File: config.mk
export PLATFORM = asap7
export DESIGN_NAME = amber128_uart_rx
export DESIGN_NICKNAME = d
export VERILOG_FILES = /design/src/rtl/amber128_uart_rx.sv
export SDC_FILE = /design/constraint.sdc
export NUM_CORES = 1
export LEC_CHECK = 0
export BUFFER_PORTS_ARGS = -buffer_cell BUFx2_ASAP7_75t_R
export CAP_MARGIN = 10
export CORE_UTILIZATION = 57
export CORNER = BC
export DETAILED_ROUTE_END_ITERATION = 8
export PLACE_DENSITY = 0.85
export SLEW_MARGIN = 20
export SYNTH_ARGS = -nofsm -noshare
export SYNTH_HDL_FRONTEND = slang
export SYNTH_SLANG_ARGS = --single-unit
File: constraint.sdc
# times in ps, capacitances in fF
create_clock -name clk_i -period 390 [get_ports clk_i]
set_input_delay 58.5 -clock clk_i [delete_from_list [all_inputs] [get_ports clk_i]]
set_output_delay 58.5 -clock clk_i [all_outputs]
set_load 2 [all_outputs]
File: src/rtl/amber128_uart_rx.sv
// 8N1 UART receiver: 2-flop input synchronizer, mid-bit sampling, and a 1-entry valid/ready
// holding buffer with frame-error and overrun pulses.
module amber128_uart_rx #(
   parameter int unsigned CLOCK_FREQ_HZ = 27_000_000,
   parameter int unsigned BAUD_RATE     = 115_200
) (
   input  logic       clk_i,
   input  logic       rst_ni,
   input  logic       rx_i,
   output logic [7:0] data_o,
   output logic       valid_o,
   input  logic       ready_i,
   output logic       frame_err_o,
   output logic       overrun_o
);

   localparam int unsigned CLKS_PER_BIT = (CLOCK_FREQ_HZ + BAUD_RATE / 2) / BAUD_RATE;
   localparam int unsigned HALF_BIT     = CLKS_PER_BIT / 2;
   localparam int unsigned CW           = $clog2(CLKS_PER_BIT);

   localparam logic [CW-1:0] CNT_HALF = CW'(HALF_BIT - 1);
   localparam logic [CW-1:0] CNT_FULL = CW'(CLKS_PER_BIT - 1);

   if (CLKS_PER_BIT < 4) begin : g_bad_baud
      $error("amber128_uart_rx: CLKS_PER_BIT must be at least 4");
   end

   typedef enum logic [2:0] {
      S_IDLE,
      S_START,
      S_DATA,
      S_STOP,
      S_BREAK
   } state_t;

   state_t          state_q, state_d;
   logic [1:0]      sync_q;
   logic            rx_s;
   logic [CW-1:0]   cnt_q, cnt_d;
   logic [2:0]      bit_q, bit_d;
   logic [7:0]      shreg_q, shreg_d;
   logic            deliver;
   logic            stop_err;

   assign rx_s = sync_q[1];

   always_ff @(posedge clk_i or negedge rst_ni) begin
      if (!rst_ni) begin
         sync_q  <= 2'b11;
         state_q <= S_IDLE;
         cnt_q   <= '0;
         bit_q   <= '0;
         shreg_q <= '0;
      end else begin
         sync_q  <= {sync_q[0], rx_i};
         state_q <= state_d;
         cnt_q   <= cnt_d;
         bit_q   <= bit_d;
         shreg_q <= shreg_d;
      end
   end

   always_comb begin
      state_d  = state_q;
      cnt_d    = cnt_q + CW'(1);
      bit_d    = bit_q;
      shreg_d  = shreg_q;
      deliver  = 1'b0;
      stop_err = 1'b0;
      unique case (state_q)
         S_IDLE: begin
            cnt_d = '0;
            if (!rx_s) state_d = S_START;
         end
         S_START: begin
            if (cnt_q == CNT_HALF) begin
               cnt_d = '0;
               if (rx_s) begin
                  state_d = S_IDLE;
               end else begin
                  state_d = S_DATA;
                  bit_d   = '0;
               end
            end
         end
         S_DATA: begin
            if (cnt_q == CNT_FULL) begin
               cnt_d   = '0;
               shreg_d = {rx_s, shreg_q[7:1]};
               bit_d   = bit_q + 3'd1;
               if (bit_q == 3'd7) state_d = S_STOP;
            end
         end
         S_STOP: begin
            if (cnt_q == CNT_FULL) begin
               cnt_d    = '0;
               deliver  = rx_s;
               stop_err = !rx_s;
               state_d  = rx_s ? S_IDLE : S_BREAK;
            end
         end
         S_BREAK: begin
            // Only one frame error per low period: wait out the line before rearming.
            cnt_d = '0;
            if (rx_s) state_d = S_IDLE;
         end
         default: begin
            cnt_d   = '0;
            state_d = S_IDLE;
         end
      endcase
   end

   always_ff @(posedge clk_i or negedge rst_ni) begin
      if (!rst_ni) begin
         data_o      <= '0;
         valid_o     <= 1'b0;
         frame_err_o <= 1'b0;
         overrun_o   <= 1'b0;
      end else begin
         frame_err_o <= stop_err;
         overrun_o   <= deliver && valid_o && !ready_i;
         // A consume and a load in the same cycle keep valid_o high with the new byte.
         if (deliver && (!valid_o || ready_i)) begin
            data_o  <= shreg_q;
            valid_o <= 1'b1;
         end else if (valid_o && ready_i) begin
            valid_o <= 1'b0;
         end
      end
   end

endmodule

==> run metrics, run 1 <==
run status complete, no violations; CTS Sinks 35; slack of the critical path 187 ps; # port buffers 14; post_cts resized 0; router iterations before antenna repair 4; gpl congestion 0.502; total track usage 6.91%; number of global-route vias before repair 1510; final wirelength 375 µm; most used cell, CP AND3x1; later-pin clock latency in the skew report 38 ps; worst hold slack 16.7 ps; Die ar. 74.5 µm²; Max-Cap Viols 0; Pleak 15.1 nW; CTS buffer count 5; die width 8.63 µm; worst min-delay path class input port to register; Sw Ratio 29.0%; sequential share of the synthesized area 53.0%; critical-path cell list INVx1 -> AND5x1 -> AND3x1 -> AND3x1 -> AO221x2; endpoints failing setup 0; Final Hold Viols 0; CP delay by family, top simple AND/OR/NAND/NOR gates; number of cell rows 24; Final HPWL DP 280 µm; gr busiest metal M2; worst slack, placed 192 ps; I/O pins 15; min Tclk post-route 203 ps; Worst EP required 416 ps; n_diodes 0; critical path's slowest cell DFFASRHQNx1; Max Fclk 4.94 GHz; Die Y 8.63 µm; post-CTS setup buffer count 0; CTS tree done; Area Overhead vs Synth 17.2%; Primary FF master, synth DFFASRHQNx1; fin. max-slew vios 0; drt drc 0; Finished Cell Area 29.4 µm²; Worst-path clk slew 24 ps; Clock Power Share 47.0%; CTS Buffer Depth 2; worst slew pin tran 121 ps; post-synthesis instance area 25.0 µm²; largest net degree at the start of global routing 36; Seq cells post-synth 35; H-Tree Depth 2; WL/cell 1.41 µm; pwr/cell area 6160 nW/µm²; Initial Utilization 58.7%; core area 42.7 µm²; Nets 221; global route total overflow 0; Post-CTS Hold Buffers 0; Synth Warn # 1; Int Pwr 129 µW; peak supply drop 1.21 mV; slowest cell delay on critical path 58 ps; Mean Syn Cell Area 0.151 µm²; CP Launch Type register; number of vias per cell 5.94; post-synth cell types 31; Iter 0 DRT Violations 48; Comb power frac 4.0%; Routed Antenna Nets 0; nature of the critical path endpoint register; ys async rst share 100%; CTS root buf BUFx2; Setup TNS 0 ps; Tcrit/Tclk final 51.9%; RSZ-0062 raised after global routing false; CP Buf/Inv Count 1; grt M4 use 2.94%; Placed Instance Area 28.6 µm²; max_slew headroom 62.3%; worst-path maximum fanout 10; Worst Path Arrival 229 ps; GR M2 Demand/Resource 15.3%; DR vias 1579; critical path type register to register; first-pass GRT wire length 661 µm; Sequential Power Share 49.0%; share of cells above drive strength 1 25.7%; Syn Inst Count 166; Worst R2R Setup Slack 187 ps; Net Sw Power 52.4 µW; GR Util M3 13.3%; Clock Skew 3.56 ps
==> worst paths after layout <==
kind,endpoint,start,depth (start not counted)
setup / recovery,bit_q[1],cnt_q[0],5
hold / removal,sync_q[0],rx_i,1
setup reg to reg,bit_q[1],cnt_q[0],5
hold reg to reg,sync_q[1],sync_q[0],1
max in group asynchronous,sync_q[0],rst_ni,1
min in group asynchronous,cnt_q[0],rst_ni,1
==> cells in the final DEF (no fill, tap or decap), drive strengths merged <==
master	instances
DFFASRHQN	35
TIEHI	35
INV	27
BUF	21
AOI21	19
AND2	19
AND3	13
NAND2	9
OR3	8
AO21	7
AND5	4
OR4	3
OR2	3
AND4	2
OA21	2
XNOR2	2
OR5	2
NOR3	1
NOR2	1
AO32	1
AO221	1
XOR2	1
NAND3	1
OAI22	1
==> cell families (layout without fill, tap and decap cells) <==
kind of cell | Yosys count | in the layout | share of synthesized area [%]
flops | 35 | 35 | 53.0
compound gates | 31 | 31 | 13.9
simple gates | 66 | 66 | 24.9
other cells | 1 | 35 | 0.175
xor+xnor | 3 | 3 | 1.98
buf+inv | 30 | 48 | 6.05
==> synth_stat cells, types with 2 or more instances <==
| cell type | number | area, µm² |
|---|---|---|
| AND4x1 | 2 | 0.204 |
| OR2x2 | 2 | 0.175 |
| BUFx3 | 4 | 0.350 |
| AO21x2 | 2 | 0.204 |
| OR4x1 | 2 | 0.204 |
| AND3x1 | 13 | 1.14 |
| INVx1 | 24 | 1.05 |
| AND5x1 | 4 | 0.467 |
| AOI21x1 | 19 | 2.22 |
| OA21x2 | 2 | 0.204 |
| INVx2 | 2 | 0.117 |
| OR3x1 | 7 | 0.612 |
| NAND2x1 | 9 | 0.787 |
| AO21x1 | 5 | 0.437 |
| DFFASRHQNx1 | 35 | 13.3 |
| AND2x2 | 19 | 1.66 |
==> registers in the layout, summed over array words and instances (netlist names) <==
name and cells:
cnt_q 8, sync_q 2, bit_q 3, state_q 3
shreg_q 8, overrun_o 1, data_o 8, frame_err_o 1
valid_o 1
==> layer usage <==
metal | wire (µm) | vias to the layer above
M4 | 32 | 15
M2 | 136 | 870
M7 | 0 | -
M5 | 9 | 0
M3 | 196 | 75
M1 | - | 619
M6 | 0 | 0
==> stage by stage <==
| step | std cells | utilization (%) | power [mW] |
|---|---|---|---|
| 2_1_floorplan | 200 | - | 0.0953 |
| 3_3_place_gp | 258 | 67.0 | 0.0988 |
| 3_5_place_dp | 258 | 67.0 | 0.0988 |
| 4_1_cts | 266 | 68.8 | 0.182 |
| 5_1_grt | 266 | 68.8 | 0.187 |
| 6_report | 266 | 68.8 | 0.181 |
==> cell type report <==
| type | instances | area, µm² |
|---|---|---|
| Clock buffer | 7 | 0.671 |
| Clock inverter | 1 | 0.0875 |
| Fill cell | 233 | 13.3 |
| Inverter | 26 | 1.17 |
| Multi-Input combinational cell | 100 | 10.2 |
| Sequential cell | 35 | 13.3 |
| Tap cell | 48 | 1.40 |
| Tie cell | 35 | 1.53 |
| Timing Repair Buffer | 14 | 1.02 |
==> power groups by stage <==
stage	logic [mW]	registers [mW]	clock network (mW)
6_report	0.00725	0.0886	0.0851
5_1_grt	0.00788	0.0887	0.0901
4_1_cts	0.00716	0.0886	0.0865
3_5_place_dp	0.00718	0.0916	0
3_3_place_gp	0.00716	0.0916	0
2_1_floorplan	0.00385	0.0915	0
No activity file was read; power rests on OpenSTA's default activity.
==> inputs of run 2 (changes only) <==
clock period = 210 ps   (was 390 ps; I/O delays follow)
==> run 2 against run 1 <==
  * Critical path depth unchanged
  * Power increased by 88%
  * Via count rose by 4.2%
  * Critical path type unchanged
==> run metrics, run 2 (synthesis results as in run 1) <==
run status complete, no violations; Iter 0 DRT Violations 16; drt drc 0; WL/cell 1.39 µm; worst min-delay path class input port to register; Die Y 8.63 µm; Worst EP required 242 ps; I/O pins 15; hold_sp rx_i; Pleak 16.0 nW; Nets 230; most frequent cells in the layout DFFASRHQNx1, TIEHIx1, INVx1; total track usage 7.13%; fin. max-slew vios 0; dpl cells 265; Worst R2R Setup Slack 11 ps; FF-to-FF End data_o[4]; Sw Ratio 27.0%; Max-Cap Viols 0; Max Fclk 5.04 GHz; number of global-route vias before repair 1550; Hold EP sync_q[0]; Die ar. 74.5 µm²; pwr/cell area 11300 nW/µm²; Net Sw Power 91.7 µW; Hold Path Stages 2; # port buffers 14; post-CTS setup buffer count 0; CTS Buffer Depth 2; worst-path maximum fanout 8; CTS root buf BUFx2; Routed Antenna Nets 0; n_diodes 0; Worst Path Arrival 230 ps; CP Launch Type register; fillers 246; Sequential Power Share 48.3%; gpl congestion 0.513; die width 8.63 µm; number of cell rows 24; Final HPWL DP 301 µm; Clock Skew 3.16 ps; Tcrit/Tclk final 94.5%; CTS Sinks 35; largest registers cnt_q x8, data_o x8, shreg_q x8; worst slew pin tran 72.7 ps; final wirelength 381 µm; Final Hold Viols 0; H-Tree Depth 2; Initial Utilization 58.7%; Comb power frac 4.7%; core area 42.7 µm²; peak supply drop 2.77 mV; Setup TNS 0 ps; nature of the critical path endpoint register; R2R depth 5; Worst-path clk slew 23 ps; share of cells above drive strength 1 28.6%; largest net degree at the start of global routing 22; router iterations before antenna repair 4; Int Pwr 248 µW; min Tclk post-route 199 ps; endpoints failing setup 0; RSZ-0062 raised after global routing false; later-pin clock latency in the skew report 37 ps; worst reg2reg startpoint cnt_q[0]; critical path type register to register; first-pass GRT wire length 680 µm; DR vias 1646; max_slew headroom 77.3%; Non-Filler Instances 275; global route total overflow 0; number of vias per cell 5.99; Clock Power Share 47.0%; CTS tree done; Area Overhead vs Synth 20.4%; CTS buffer count 5
==> run 2: cell count changes in the layout (fill, tap and decap cells not counted), sizes merged <==
cell  delta
BUF     +10
INV      -1
==> run 2: worst max-delay path, stage by stage (launching register included) <==
cell         delay [ps]
DFFASRHQNx1          58
INVx1                20
AND5x1               35
AND2x2               19
AND4x1               47
AOI21x1              12
==> run 2: area by class of cell <==
cell class	instances	area [µm²]	share of cell area, %
Clock buffer	8	0.787	2.61
Inverter	26	1.17	3.87
Multi-Input combinational cell	100	10.2	33.9
Sequential cell	35	13.3	44.0
Tap cell	48	1.40	4.64
Tie cell	35	1.53	5.08
Timing Repair Buffer	23	1.78	5.90
==> run 2: metrics by stage <==
| step | area, µm² | utilization (%) | power [mW] | worst slack [ps] | hold slack [ps] |
|---|---|---|---|---|---|
| final | 30.2 | 70.6 | 0.339 | 11.5 | 3.00 |
| after global routing | 30.2 | 70.6 | 0.349 | 4.75 | 0.719 |
| after CTS | 30.2 | 70.6 | 0.341 | 12.8 | 2.39 |
| after detailed placement | 29.2 | 68.4 | 0.184 | 15.6 | 31.4 |
| after global placement | 29.2 | 68.4 | 0.185 | 20.4 | 32.0 |
| after floorplan | 26.5 | - | 0.177 | 24.2 | 5.71 |
==> run 2: power by group through the flow <==
stage          sequential [mW]  combinational, mW  clock, mW
2_1_floorplan            0.170            0.00714          0
3_3_place_gp             0.169             0.0151          0
3_5_place_dp             0.169             0.0150          0
4_1_cts                  0.164             0.0158      0.161
5_1_grt                  0.164             0.0174      0.168
6_report                 0.164             0.0160      0.159
==> run 2: metal layers <==
layer	track usage, %	vias up	routed length [µm]
M1	-	638	-
M2	15.3	911	141
M3	14.6	84	197
M4	2.72	13	34
M5	2.17	0	8
M6	0	0	0
M7	0	-	0
==> run 2: repair_timing <==
action,CTS,global route
setup endpoints to repair,0,0
hold endpoints to repair,4,0
hold buffers,2,0
gates resized for setup,0,0
==> run 2: worst max-delay path by stage <==
stage                         from        end  slack, ps  cells past startpoint
final                     cnt_q[0]  data_o[4]         11                      5
after global routing      cnt_q[0]  data_o[4]          5                      5
after CTS                 cnt_q[0]  data_o[4]         13                      5
after detailed placement  cnt_q[0]  data_o[7]         16                      5
after global placement    cnt_q[0]  data_o[5]         20                      5
after floorplan           cnt_q[0]   bit_q[1]         24                      6
==> inputs of run 3 (changes only) <==
CORE_UTILIZATION = 30   (was 57)
PLACE_DENSITY = 0.55   (was 0.85)
REMOVE_ABC_BUFFERS = 1   (was not set)
==> run 3 against run 2 <==
  * Sequential power about the same
  * Clock power increased by 11%
  * First-iteration DRC count increased by 130%
  * Global-route usage decreased by 2.7 points
  * Final cell count increased by 6.9%
  * Critical path type unchanged
  * Largest cell class unchanged
==> run metrics, run 3 (synthesis results as in run 1) <==
run status complete, no violations; post_cts resized 0; core area 80.8 µm²; CTS buffer count 5; M4 Routed Length 28 µm; Final Core Density 38.1%; Pleak 16.1 nW; WL/cell 1.39 µm; CP Buf/Inv Count 1; Tcrit/Tclk final 93.7%; critical-path cell list INVx1 -> AND5x1 -> AND2x2 -> AND4x1 -> AOI21x1; largest net degree at the start of global routing 23; DR vias 1639; nature of the critical path endpoint register; pwr/cell area 11600 nW/µm²; Clock Skew 4.38 ps; gpl congestion 0.534; worst hold slack 3.93 ps; worst-path maximum fanout 8; RSZ-0062 raised after global routing false; Iter 0 DRT Violations 36; worst min-delay path class input port to asynchronous set/reset pin; slowest cell delay on critical path 58 ps; critical path's slowest cell DFFASRHQNx1; slack of the critical path 13.2 ps; Worst Path Arrival 232 ps; Area Overhead vs Synth 23.0%; CTS Sinks 35; min Tclk post-route 197 ps; router iterations before antenna repair 2; Nets 231; Placed Instance Area 29.7 µm²; Die ar. 124 µm²; Max Fclk 5.08 GHz; fin. max-slew vios 0; Initial Utilization 31.0%; max_slew headroom 79.5%; Worst-path clk slew 27 ps; worst slew pin tran 65.7 ps; die width 11.1 µm; n_diodes 0; Finished Cell Area 30.8 µm²; drt drc 0; first-pass GRT wire length 711 µm; number of global-route vias before repair 1524; CP delay by family, top simple AND/OR/NAND/NOR gates; worst slack, placed 15.5 ps; Final Hold Viols 0; Die Y 11.1 µm; later-pin clock latency in the skew report 39 ps; endpoints failing setup 0; fillers 444; post-CTS setup buffer count 0; # port buffers 14; most frequent cells in the layout DFFASRHQNx1, TIEHIx1, INVx1; Storage cell area 13.3 µm²; CTS root buf BUFx2; largest registers cnt_q x8, data_o x8, shreg_q x8; Final HPWL DP 305 µm; Setup TNS 0 ps; Multi-input gate area 10.2 µm²; wire length on M3 189 µm; total track usage 4.42%; critical path type register to register; Worst EP required 245 ps; peak supply drop 2.15 mV; share of cells above drive strength 1 28.9%; final wirelength 408 µm; CTS tree done; WL M2 183 µm; Routed Antenna Nets 0; global route total overflow 0; I/O pins 15; number of cell rows 33; Max-Cap Viols 0; CP Launch Type register; CTS Buffer Depth 2; number of vias per cell 5.57; H-Tree Depth 2
run 3: cell count changes in the layout (fill, tap and decap cells not counted), sizes merged:
cell and delta:
INV +1
run 3: timing repair:
action                                  CTS  global route
hold buffers                              3             0
endpoints found under the hold margin    14             0
endpoints found under the setup margin    0             0
run 3: worst paths after layout:
| check | startpoint | to | slack, ps | cells after the start |
|---|---|---|---|---|
| min | rst_ni | state_q[0] | 4 | 2 |
| min in group clk_i | ready_i | valid_o | 9 | 3 |
| min reg2reg | sync_q[0] | sync_q[1] | 32 | 1 |
| max reg2reg | cnt_q[0] | data_o[6] | 13 | 5 |
| max | cnt_q[0] | data_o[6] | 13 | 5 |
| max in group asynchronous | rst_ni | bit_q[2] | 151 | 3 |
run 3: final cells by class:
type                       instances  share of cell area (%)
multi-input combinational        100                    33.2
timing repair buffer              24                    6.01
sequential                        35                    43.1
clock inverter                     1                   0.237
tie                               35                    4.97
clock buffer                       7                    2.51
inverter                          26                    3.79
tap                               66                    6.25
run 3: routing by layer:
layer / global-route usage [%] / part of all wire [%] / vias to the layer above
M3: 7.92 / 46 / 58
M5: 1.39 / 2.0 / 0
M2: 10.6 / 45 / 934
M6: 0 / 0 / 0
M1: - / - / 639
M7: 0 / 0 / -
M4: 1.80 / 6.9 / 8
run 3: power breakdown:
| group | switching [mW] | internal (mW) | leakage (nW) |
|---|---|---|---|
| sequential | 0.000404 | 0.164 | 3.86 |
| clock | 0.0883 | 0.0882 | 0.647 |
| combinational | 0.0126 | 0.00379 | 11.6 |
run 3: worst reg2reg max path: stages, from the launching register on:
cell and delay [ps]:
DFFASRHQNx1 58, INVx1 20, AND5x1 35, AND2x2 20, AND4x1 47, AOI21x1 13
run 3: per-stage QoR:
stage          total power [mW]  std cells
2_1_floorplan             0.177        196
3_3_place_gp              0.185        283
3_5_place_dp              0.185        283
4_1_cts                   0.361        294
5_1_grt                   0.369        294
6_report                  0.357        294
